[config.mk]
export PLATFORM = asap7
export DESIGN_NAME = tick_gen_prog
export DESIGN_NICKNAME = d
export VERILOG_FILES = /design/src/rtl/tick_gen_prog.sv
export SDC_FILE = /design/constraint.sdc
export NUM_CORES = 1
export LEC_CHECK = 0
export ABC_AREA = 1
export CAP_MARGIN = 20
export CORE_AREA = 2 2 17 20.9
export CORNER = WC
export CTS_CLUSTER_DIAMETER = 10
export DETAILED_ROUTE_END_ITERATION = 7
export DIE_AREA = 0 0 19 22.9
export DONT_BUFFER_PORTS = 1
export PLACE_DENSITY = 0.54
export SETUP_SLACK_MARGIN = 15.0
export SLEW_MARGIN = 0
export SYNTH_ARGS = -nofsm -noshare
export SYNTH_HDL_FRONTEND = slang
export SYNTH_SLANG_ARGS = --single-unit
[constraint.sdc]
# times in ps, capacitances in fF
create_clock -name iClk -period 1740 [get_ports iClk]
set_input_delay 522 -clock iClk [delete_from_list [all_inputs] [get_ports iClk]]
set_output_delay 522 -clock iClk [all_outputs]
set_load 1 [all_outputs]
[src/rtl/tick_gen_prog.sv]
// ============================================================================
// tick_gen_prog : programmable tick generator producing a one-cycle strobe
// and an optional square wave, with pause/clear and period-boundary reload.
// Optional oTickCnt tick counter enabled by macro TICK_GEN_PROG_TCNT_EN.
// Revision: 1.0
// ============================================================================
`default_nettype none

module tick_gen_prog #(
  parameter int WIDTH       = 26,
  parameter int DEFAULT_DIV = 50_000_000
) (
  input  logic             iClk,
  input  logic             iRst,
  input  logic             iEn,
  input  logic             iClr,
  input  logic             iLoad,
  input  logic [WIDTH-1:0] iDiv,
  input  logic             iMode,
  output logic             oTick,
  output logic             oSq,
  output logic             oPend,
  output logic [WIDTH-1:0] oCount
`ifdef TICK_GEN_PROG_TCNT_EN
  ,
  output logic [15:0]      oTickCnt
`endif
);

  localparam logic [WIDTH-1:0] C_DIV_RST = WIDTH'(DEFAULT_DIV);

  logic [WIDTH-1:0] cnt_q, cnt_d;
  logic [WIDTH-1:0] div_q, div_d;
  logic [WIDTH-1:0] pend_val_q, pend_val_d;
  logic             pend_q, pend_d;
  logic             tick_q, tick_d;
  logic             sq_q, sq_d;
  logic [WIDTH-1:0] w_last;
  logic             w_term;

  // Divisor 0 is treated as 1, so the terminal count is 0 in both cases.
  assign w_last = (div_q == '0) ? '0 : div_q - WIDTH'(1);
  assign w_term = iEn && !iClr && (cnt_q == w_last);

  always_comb begin
    cnt_d      = cnt_q;
    div_d      = div_q;
    pend_val_d = pend_val_q;
    pend_d     = pend_q;
    tick_d     = 1'b0;
    sq_d       = sq_q;

    if (iClr) begin
      cnt_d = '0;
    end else if (iEn) begin
      if (w_term) begin
        cnt_d  = '0;
        tick_d = 1'b1;
      end else begin
        cnt_d = cnt_q + WIDTH'(1);
      end
    end

    if (!iMode) begin
      sq_d = 1'b0;
    end else if (w_term) begin
      sq_d = ~sq_q;
    end

    // A load landing on the boundary bypasses the pending register.
    if (w_term) begin
      if (iLoad) begin
        div_d  = iDiv;
        pend_d = 1'b0;
      end else if (pend_q) begin
        div_d  = pend_val_q;
        pend_d = 1'b0;
      end
    end else if (iLoad) begin
      pend_val_d = iDiv;
      pend_d     = 1'b1;
    end
  end

  always_ff @(posedge iClk or posedge iRst) begin
    if (iRst) begin
      cnt_q      <= '0;
      div_q      <= C_DIV_RST;
      pend_val_q <= '0;
      pend_q     <= 1'b0;
      tick_q     <= 1'b0;
      sq_q       <= 1'b0;
    end else begin
      cnt_q      <= cnt_d;
      div_q      <= div_d;
      pend_val_q <= pend_val_d;
      pend_q     <= pend_d;
      tick_q     <= tick_d;
      sq_q       <= sq_d;
    end
  end

  assign oTick  = tick_q;
  assign oSq    = sq_q;
  assign oPend  = pend_q;
  assign oCount = cnt_q;

`ifdef TICK_GEN_PROG_TCNT_EN
  logic [15:0] tcnt_q, tcnt_d;

  always_comb begin
    tcnt_d = tcnt_q;
    if (iClr) begin
      tcnt_d = '0;
    end else if (w_term) begin
      tcnt_d = tcnt_q + 16'd1;
    end
  end

  always_ff @(posedge iClk or posedge iRst) begin
    if (iRst) begin
      tcnt_q <= '0;
    end else begin
      tcnt_q <= tcnt_d;
    end
  end

  assign oTickCnt = tcnt_q;
`endif

endmodule

`default_nettype wire

# [Yosys cells after proc, flatten, opt, wreduce, memory -nomap -nowiden]
# Index checks and enable logic that the tools add are counted.
[op_classes] add_sub_neg=2 mul=0 n_div=0 n_lt_le_gt_ge=0 n_eq_ne=2 shift=0 mux=13 bitwise=2 n_reduce_logical=9
[ops] cell="$mux W26" n=6
[ops] cell="$add A26 B1 Y26 const B" n=1
[ops] cell="$eq A26 B26 Y1" n=1
[ops] cell="$logic_not A26 Y1" n=1
[ops] cell="$sub A26 B1 Y26 const B" n=1
[ops] cell="$mux W1" n=7
[ops] cell="$reduce_bool A2 Y1" n=3
[ops] cell="$reduce_and A2 Y1" n=2
[ops] cell="$logic_and A1 B1 Y1" n=2
[ops] cell="$ne A2 B1 Y1 const B" n=1
[ops] cell="$not A1 Y1" n=2
[ops] cell="$logic_not A1 Y1" n=1
[word_totals] register_bits=81 latchBits=0 mem_bits_rw=0 rom_bits=0 input_bits=32 output_inout_bits=29 word_cells=34 n_memories=0

# [Longest topological paths before layout]
# Gate-level depths: netlist of run 1.
[logic_depth] word_depth=7 depth_mapped=18 ltp_nobuf=16

# [Worst setup path after synthesis of run 1]
# OpenSTA, ideal clock, no wires.
[synth_timing] path_kind="input to register" startpoint="input port iEn" endpoint="register pend_val_q[0]" setup_ps=35.8 arrival_time_ps=926.4 t_required_ps=1704.2 setup_slack_ps=777.8 path_stages=13 path_buffers=2 path_cell_list="BUFx2 INVx1 NOR2x1 OAI21x1 AOI21x1 NAND2x1 NOR2x2 NAND2x2 NOR2x2 AOI21x1 BUFx12f NAND2x2 NAND2x2"
[synth_between] elab_chain_len=4
[synth_rtl] element="start, declared" line="15" rtl="input logic iEn,"
[synth_rtl] element="$logic_and A1 B1 Y1 (2 in series)" line="43" rtl="assign w_term = iEn && !iClr && (cnt_q == w_last);"
[synth_rtl] element="$not A1 Y1 (no source line)"
[synth_rtl] element="$reduce_and A2 Y1 (no source line)"
[synth_rtl] element="end signal, assigned" line="96" rtl="pend_val_q <= pend_val_d;"
[synth_rtl] element="end, declared" line="34" rtl="logic [WIDTH-1:0] pend_val_q, pend_val_d;"
# No other way between the ends.
# A chain may end at the register's enable or synchronous reset.

# [Worst setup path after layout of run 1]
[layout_timing] startpoint="input port iEn" endpoint="register cnt_q[20], in the netlist oCount[20]"
[layout_between] elab_chain_len=5 elab_cells_between_ends=6 classes_between="3 x mux; 3 x reduce/logical"
[layout_rtl] element="$logic_and A1 B1 Y1 (2 in series)" line="43"
[layout_rtl] element="$mux W26" line="56" rtl="if (w_term) begin"
[layout_rtl] element="$mux W26" line="55" rtl="end else if (iEn) begin"
[layout_rtl] element="$mux W26" line="53" rtl="if (iClr) begin"
[layout_rtl] element="end signal, assigned" line="94" rtl="cnt_q <= cnt_d;"
[layout_rtl] element="end, declared" line="32" rtl="logic [WIDTH-1:0] cnt_q, cnt_d;"
# Parallel ways exist; a longest one is shown, timed or not. The select of a mux whose other input is x is not followed.

==> flow_metrics.py, run 1 <==
metrics = {
    "status": {
        "status": "complete, no violations",
    },
    "clock_network": {
        "worstSkewPairLatency_ps": 97,
        "cts_htree_levels": 3,
        "clkTransAtPathRegs_ps": 38,
        "root_buffer": "BUFx4",
        "cts_tree": "done",
        "cts_buffers": 9,
        "cts_buffer_depth": 2,
        "cts_setup_buffers": 0,
        "holdBufCountCts": 0,
        "cts_num_sinks": 81,
        "cts_resized": 0,
    },
    "final_layout": {
        "finalInstanceArea_um2": 108,
        "final_nets": 882,
        "drive_gt1_share_pct": 17.0,
        "n_antenna_cell": 0,
        "final_util_pct": 38.8,
        "syn2layout_area_growth_pct": 5.65,
    },
    "timing": {
        "rsz0062_at_grt": "no",
        "fmax_ghz": 1.03,
        "finClkSkew_ps": 6.69,
        "worst_slew_pin_slew_ps": 246,
        "finalCritPeriodShare_pct": 55.5,
        "setup_viol": 0,
        "hold_viol": 0,
        "drv_slew": 0,
        "finalSetupTns_ps": 0,
        "slew_headroom_pct": 23.1,
        "min_period_ps": 967,
    },
    "floorplanning": {
        "die_area_um2": 435,
        "dieWidth_um": 19,
        "start_util_pct": 36.7,
        "design.core.area_um2": 278,
        "pin_count": 61,
        "die_h_um": 22.9,
        "rows": 69,
    },
    "global_routing": {
        "grt_pass1_vias": 5911,
        "grt_max_degree": 56,
        "grt.overflow.total": 0,
        "grt_pass1_wl_mm": 3.14,
        "grt_use_total_pct": 5.66,
    },
    "synth": {
        "synth_seq_cells": 81,
        "synthAdderAreaFrac_pct": 0,
        "async_reset_ff_share_pct": 100,
        "ys_seq_area_share_pct": 30.1,
        "postSynthAreaPerCell_um2": 0.129,
        "yosysMostFrequentCell": "NAND2x1",
        "synth-compound-area-share_pct": 16.1,
        "synth_area_um2": 102,
        "ys.flop_type": "DFFASRHQNx1",
        "synth_area_leaders": "DFFASRHQNx1 30%, NAND2x1 11%, OAI21x1 10%, NAND3x1 6.9%, NAND2x2 6.7%",
        "synth-simple-area-share_pct": 38.6,
        "synth_top_area_cell": "DFFASRHQNx1",
        "synth_top_area_share_pct": 30.1,
        "synth_commonest_cells": "128 x NAND2x1, 109 x INVx1, 90 x OAI21x1",
        "synth_comb_area_leader": "simple AND/OR/NAND/NOR gates",
        "synth_cell_types": 33,
        "synth_cells": 789,
        "yosys_warnings": 1,
        "synth-xor-area-share_pct": 6.45,
    },
    "place": {
        "io_buffer_count": 0,
        "gp_congestion": 0.538,
        "hpwl_mm": 1.59,
        "dpl_cell_area_um2": 106,
    },
    "setup_path": {
        "start_kind": "input pin",
        "rrSetupSlack_ps": 779,
        "worstPathArrival_ps": 1027,
        "path_max_fanout": 28,
        "path_class": "input pin to register",
        "endpoint_kind": "register",
        "worstPathRequired_ps": 1800,
        "r2r_cells": 15,
    },
    "detailed_routing": {
        "drc": 0,
        "vias_per_cell": 6.17,
        "num_vias": 6123,
        "wl_per_cell_um": 2.00,
        "detail-route-antenna-nets": 0,
        "drt_iter0_drc": 78,
        "wirelength_mm": 1.98,
        "first_pass_iters": 4,
    },
    "job": {
        "cap_violations": 0,
    },
    "worst_hold_path": {
        "hold-path-cell-count": 1,
        "hp-class": "register to register",
    },
}
-- kinds of logic (layout without fill, tap and decap cells) --
group           after synthesis  in the layout
xor+xnor                     41             41
simple gates                368            368
buf+inv                     149            134
flops                        81             81
compound gates              149            149
other cells                   1             81
-- per-stage QoR --
stage               instances  worst slack [ps]  hold WS, ps
global placement          977               676          105
global route              992               722          109
detailed placement        977               677          104
finish                    992               773          103
CTS                       992               770          104
floorplan                 869               693         98.1
-- state kept, by name (all words and copies together) (netlist names) --
name        flops
oSq             1
pend_val_q     26
oTick           1
oPend           1
div_q          26
oCount         26
-- layout by cell type (no fill, tap or decap), types with 9 or more instances in the layout --
cell / instances
AND2x2: 16
AO21x1: 36
AOI21x1: 15
BUFx4: 9
DFFASRHQNx1: 81
INVx1: 107
NAND2x1: 128
NAND2x2: 47
NAND3x1: 44
NOR2x1: 73
OAI21x1: 90
OR3x1: 31
TIEHIx1: 81
XOR2x2: 39
-- area by class of cell --
cell class / count / area [µm²]
flip-flops and latches: 81 / 30.7
clock buffers: 11 / 1.17
tie cells: 81 / 3.54
multi-input cells: 558 / 62.3
clock inverters: 4 / 0.350
well taps: 138 / 4.02
fillers: 1496 / 170
repair buffers: 6 / 0.467
inverters: 113 / 5.09
-- path summary, 6_finish.rpt --
check | from | endpoint
max reg2reg | div_q[0] | oCount[20]
max | iEn | oCount[20]
max in group asynchronous | iRst | div_q[22]
min in group asynchronous | iRst | pend_val_q[20]
min reg2reg | oCount[0] | oCount[0]
min | oCount[0] | oCount[0]
-- per-layer routing --
metal  vias up  routed length, µm  track usage (%)  share of wire (%)
M7           -                  0                0                  0
M5           0                 73             2.15                3.7
M4          48                125             1.76                6.3
M2        3378                772             12.0                 39
M6           0                  0                0                  0
M3         177               1010             11.6                 51
M1        2520                  -                -                  -
-- critical path, stage by stage --
cell	delay [ps]
INVx1	17
NOR2x1	33
OAI21x1	22
AOI21x1	22
NAND2x1	32
NOR2x2	26
NAND2x2	25
NOR2x2	23
NAND2x2	108
NAND2x2	137
OAI21x1	37
Power of run 1 is not shown: default switching activity piles up to over one toggle a cycle in this logic, so the estimate is an artifact.
==> run 2: changes to the inputs <==
==> constraint.sdc (replaced) <==
# times in ps, capacitances in fF
create_clock -name iClk -period 1000 [get_ports iClk]
set_input_delay 300 -clock iClk [delete_from_list [all_inputs] [get_ports iClk]]
set_output_delay 300 -clock iClk [all_outputs]
set_load 1 [all_outputs]
==> run 2 against run 1 <==
Net effect:
- largest cell class unchanged
- register-to-register slack worse by 660 ps
- flip-flop and latch count unchanged
- critical path type is now register to register
- utilization grew 0.079 points
- die area is the same
==> flow_metrics.py, run 2 (synthesis gave the netlist of run 1 again) <==
metrics = {
    "status": {
        "status": "complete, no violations",
    },
    "timing": {
        "slew_headroom_pct": 19.1,
        "drv_slew": 0,
        "min_period_ps": 883,
        "finalCritPeriodShare_pct": 88.3,
        "fmax_ghz": 1.13,
        "worst_slew_pin_slew_ps": 259,
        "hold_viol": 0,
        "finClkSkew_ps": 7.77,
        "setup_viol": 0,
        "finalSetupTns_ps": 0,
        "rsz0062_at_grt": "no",
    },
    "setup_path": {
        "endpoint_kind": "register",
        "path_class": "register to register",
        "rrSetupSlack_ps": 117,
        "path_max_fanout": 26,
        "r2r_cells": 15,
        "start_kind": "register",
        "reg2reg_to": "oCount[25]",
        "worstPathRequired_ps": 1060,
        "worstPathArrival_ps": 943,
        "timing.rr.start": "div_q[6]",
    },
    "clock_network": {
        "cts_htree_levels": 3,
        "worstSkewPairLatency_ps": 97,
        "cts_setup_buffers": 0,
        "cts_buffer_depth": 2,
        "cts_num_sinks": 81,
        "root_buffer": "BUFx4",
        "clkTransAtPathRegs_ps": 41,
        "cts_resized": 0,
        "cts_buffers": 9,
        "cts_tree": "done",
        "holdBufCountCts": 0,
    },
    "power": {
        "vdd_drop_max_mv": 2.63,
        "power_density_nw_per_um2": 5560,
        "p_total_mw": 0.599,
        "power_leakage_nw": 1030,
    },
    "detailed_routing": {
        "drt_iter0_drc": 117,
        "wl_per_cell_um": 2.01,
        "first_pass_iters": 2,
        "detail-route-antenna-nets": 0,
        "num_vias": 6215,
        "drc": 0,
        "wirelength_mm": 2.00,
        "vias_per_cell": 6.26,
    },
    "final_layout": {
        "syn2layout_area_growth_pct": 5.87,
        "drive_gt1_share_pct": 17.1,
        "final_nets": 882,
        "n_antenna_cell": 0,
        "layout_common_cells": "128 x NAND2x1, 107 x INVx1, 90 x OAI21x1",
        "nFillCells": 1467,
        "final_util_pct": 38.8,
        "layout_commonest_cell": "NAND2x1",
    },
    "global_routing": {
        "grt.overflow.total": 0,
        "grt_use_total_pct": 5.64,
        "grt_max_degree": 56,
        "grt_pass1_vias": 5872,
        "grt_pass1_wl_mm": 3.15,
    },
    "floorplanning": {
        "die_h_um": 22.9,
        "pin_count": 61,
        "start_util_pct": 36.7,
        "die_area_um2": 435,
        "design.core.area_um2": 278,
        "rows": 69,
        "dieWidth_um": 19,
    },
    "worst_hold_path": {
        "hold-path-cell-count": 1,
        "hold_end": "oCount[0]",
        "hp-class": "register to register",
        "hp-start": "oCount[0]",
    },
    "place": {
        "gp_congestion": 0.557,
        "io_buffer_count": 0,
        "hpwl_mm": 1.59,
    },
    "job": {
        "cap_violations": 0,
    },
}
==> run 2: cell types whose count changed in the layout (fill, tap and decap cells not counted) <==
| cell | before | now |
|---|---|---|
| BUFx5 | 0 | 2 |
| BUFx10 | 0 | 1 |
| BUFx2 | 5 | 4 |
| BUFx3 | 2 | 3 |
| BUFx8 | 1 | 0 |
| INVx3 | 1 | 0 |
| INVx4 | 4 | 3 |
| INVx5 | 1 | 2 |
==> run 2: how the worst max path moves through the flow <==
stage               startpoint         end  cells past startpoint
floorplan                 iRst   div_q[12]                      1
global placement      div_q[6]  oCount[22]                     15
detailed placement    div_q[6]   oCount[4]                     15
CTS                   div_q[6]  oCount[25]                     15
global route          div_q[6]   oCount[7]                     15
finish                div_q[6]  oCount[25]                     15
==> run 2: final cells by class <==
type                            instances  area (µm²)  share of cell area [%]
Multi-Input combinational cell        558        62.3                    57.8
Tie cell                               81        3.54                    3.29
Clock inverter                          3       0.292                   0.270
Clock buffer                           13        1.34                    1.24
Tap cell                              138        4.02                    3.73
Timing Repair Buffer                    6       0.569                   0.527
Sequential cell                        81        30.7                    28.5
Inverter                              113        5.09                    4.72
==> run 2: critical path, stage by stage, from the launching register on <==
cell and delay [ps]:
DFFASRHQNx1 125, NAND2x1 50, NOR2x1 47, NAND2x2 42, NOR2x2 39, NAND2x2 100
OAI21x1 58, OAI21x1 29, NOR2x1 23, NAND2x1 29, NOR2x2 29, NAND2x2 25
NOR2x2 22, NAND2x2 67, NAND2x2 111, OAI21x1 36
==> run 2: metrics by stage <==
step | worst slack [ps] | hold slack (ps) | instances | instance area (µm²)
after global routing | 77.2 | 108 | 993 | 108
after detailed placement | 117 | 104 | 977 | 106
after CTS | 111 | 103 | 993 | 108
final | 117 | 103 | 993 | 108
after floorplan | 175 | 98.1 | 869 | 105
after global placement | 128 | 102 | 977 | 106
==> run 2: power breakdown <==
part           internal [mW]  switching, mW  leakage [nW]
clock                 0.0196         0.0273          26.9
sequential            0.0577        0.00752           163
combinational          0.200          0.286           843
==> run 2: per-layer routing <==
metal | track usage (%) | vias to the layer above | wire, µm
M1 | - | 2521 | -
M2 | 12.0 | 3477 | 772
M3 | 11.2 | 167 | 989
M4 | 2.18 | 50 | 144
M5 | 2.13 | 0 | 93
M6 | 0 | 0 | 0
M7 | 0 | - | 0
Note: power is estimated with default switching activity, not from simulation.
==> run 3: changes to the inputs <==
--- a/config.mk
+++ b/config.mk
@@ -13,7 +13,7 @@
 export DETAILED_ROUTE_END_ITERATION = 7
 export DIE_AREA = 0 0 19 22.9
 export DONT_BUFFER_PORTS = 1
-export PLACE_DENSITY = 0.54
+export PLACE_DENSITY_LB_ADDON = 0.1
 export SETUP_SLACK_MARGIN = 15.0
 export SLEW_MARGIN = 0
 export SYNTH_ARGS = -nofsm -noshare
==> run 3 against run 2 <==
Net effect:
- combinational power increased by 3%
- clock power increased by 2%
- maximum frequency decreased by 1.5%
- total power increased by 3.0%
- first-iteration DRC count decreased by 16%
- wire length increased by 5.7%
- register-to-register slack got worse by 13 ps
- sequential power about the same
- largest power group unchanged
==> flow_metrics.py, run 3 (synthesis gave the netlist of run 1 again) <==
metrics = {
    "status": {
        "status": "complete, no violations",
    },
    "power": {
        "vdd_drop_max_mv": 2.70,
        "p_total_mw": 0.617,
        "power_density_nw_per_um2": 5720,
        "power_leakage_nw": 1040,
    },
    "timing": {
        "fmax_ghz": 1.12,
        "rsz0062_at_grt": "no",
        "finalCritPeriodShare_pct": 89.7,
        "drv_slew": 0,
        "finClkSkew_ps": 7.15,
        "finalWorstSetupSlack_ps": 103,
        "slew_headroom_pct": 22.0,
        "worst_hold_slack_ps": 107,
        "hold_viol": 0,
        "worst_slew_pin_slew_ps": 249,
        "setup_viol": 0,
        "min_period_ps": 897,
        "finalSetupTns_ps": 0,
    },
    "final_layout": {
        "syn2layout_area_growth_pct": 5.93,
        "layout_common_cells": "128 x NAND2x1, 107 x INVx1, 90 x OAI21x1",
        "n_antenna_cell": 0,
        "layout_commonest_cell": "NAND2x1",
        "drive_gt1_share_pct": 17.2,
        "final_nets": 883,
        "finalInstanceArea_um2": 108,
    },
    "clock_network": {
        "root_buffer": "BUFx4",
        "cts_setup_buffers": 0,
        "cts_num_sinks": 81,
        "cts_resized": 0,
        "cts_buffers": 9,
        "cts_htree_levels": 3,
        "worstSkewPairLatency_ps": 98,
        "cts_buffer_depth": 2,
        "clkTransAtPathRegs_ps": 40,
        "cts_tree": "done",
        "holdBufCountCts": 0,
    },
    "worst_hold_path": {
        "hp-class": "register to register",
        "hold-path-cell-count": 1,
    },
    "detailed_routing": {
        "detail-route-antenna-nets": 0,
        "drt_iter0_drc": 98,
        "wirelength_mm": 2.11,
        "wl_m2_um": 801,
        "num_vias": 6402,
        "first_pass_iters": 3,
        "dr_wl_m3_mm": 1.09,
        "drc": 0,
        "wl_per_cell_um": 2.13,
        "routed-wl-m4_um": 164,
        "vias_per_cell": 6.44,
    },
    "global_routing": {
        "grt.overflow.total": 0,
        "grt_pass1_vias": 6060,
        "grt_max_degree": 56,
        "grt_pass1_wl_mm": 3.33,
        "grt_use_total_pct": 5.96,
    },
    "setup_path": {
        "worstPathRequired_ps": 1062,
        "path_buf_inv": 0,
        "endpoint_kind": "register",
        "critPathMaxStageDelay_ps": 127,
        "path_class": "register to register",
        "path_common_cell": "NAND2x2",
        "worstPathArrival_ps": 959,
        "critPathTopFamily": "simple AND/OR/NAND/NOR gates",
        "cp.depth": 15,
        "start_kind": "register",
        "r2r_cells": 15,
        "path_max_fanout": 26,
        "path_cells": "NAND2x2 > NOR2x2 > NAND2x2 > NOR2x2 > NAND2x2 > NAND2x1 > OAI22x1 > NOR2x1 > NAND2x1 > NOR2x2 > NAND2x2 > NOR2x2 > NAND2x2 > NAND2x2 > OAI21x1",
        "cp_slowest_cell": "DFFASRHQNx1",
    },
    "floorplanning": {
        "rows": 69,
        "die_area_um2": 435,
        "start_util_pct": 36.7,
        "design.core.area_um2": 278,
        "die_h_um": 22.9,
        "dieWidth_um": 19,
        "pin_count": 61,
    },
    "place": {
        "gp_congestion": 0.534,
        "hpwl_mm": 1.69,
        "dpl_cell_area_um2": 106,
        "pre_cts_slack_ps": 111,
        "io_buffer_count": 0,
    },
    "job": {
        "cap_violations": 0,
    },
}
run 3: cell types whose count changed in the layout (fill, tap and decap cells not counted):
cell   before  now
BUFx2       4    6
BUFx3       3    2
run 3: layer usage:
| metal | vias to the layer above | part of all wire, % | GRT usage [%] |
|---|---|---|---|
| M1 | 2523 | - | - |
| M2 | 3629 | 38 | 12.6 |
| M3 | 213 | 52 | 12.4 |
| M4 | 37 | 7.8 | 2.18 |
| M5 | 0 | 2.5 | 1.67 |
| M6 | 0 | 0 | 0 |
| M7 | - | 0 | 0 |
run 3: cell type report:
class | count | area [µm²]
fillers | 1429 | 170
multi-input cells | 558 | 62.3
flip-flops and latches | 81 | 30.7
inverters | 113 | 5.09
well taps | 138 | 4.02
tie cells | 81 | 3.54
clock buffers | 13 | 1.34
repair buffers | 7 | 0.627
clock inverters | 3 | 0.292
run 3: where the power goes:
part / total (mW) / switching (mW) / internal [mW]
clock: 0.0481 / 0.0284 / 0.0197
sequential: 0.0657 / 0.00769 / 0.0579
combinational: 0.503 / 0.297 / 0.205
total: 0.617 / 0.333 / 0.283
run 3: worst reg2reg max path: stages, from the launching register on:
cell         delay (ps)
DFFASRHQNx1         127
NAND2x2              47
NOR2x2               44
NAND2x2              45
NOR2x2               39
NAND2x2              99
NAND2x1              57
OAI22x1              37
NOR2x1               29
NAND2x1              28
NOR2x2               27
NAND2x2              25
NOR2x2               22
NAND2x2              71
NAND2x2             120
OAI21x1              47
run 3: final timing paths:
kind                            from             end  slack (ps)
setup reg to reg            div_q[0]      oCount[21]         103
setup / recovery            div_q[0]      oCount[21]         103
max in group asynchronous       iRst       oCount[3]         591
hold reg to reg            oCount[0]       oCount[0]         107
min in group asynchronous       iRst  pend_val_q[20]         210
hold / removal             oCount[0]       oCount[0]         107
run 3: stage by stage:
stage          util (%)  cells
5_1_grt            38.9    994
4_1_cts            38.9    994
6_report           38.9    994
2_1_floorplan         -    869
3_5_place_dp       38.3    978
3_3_place_gp       38.3    978
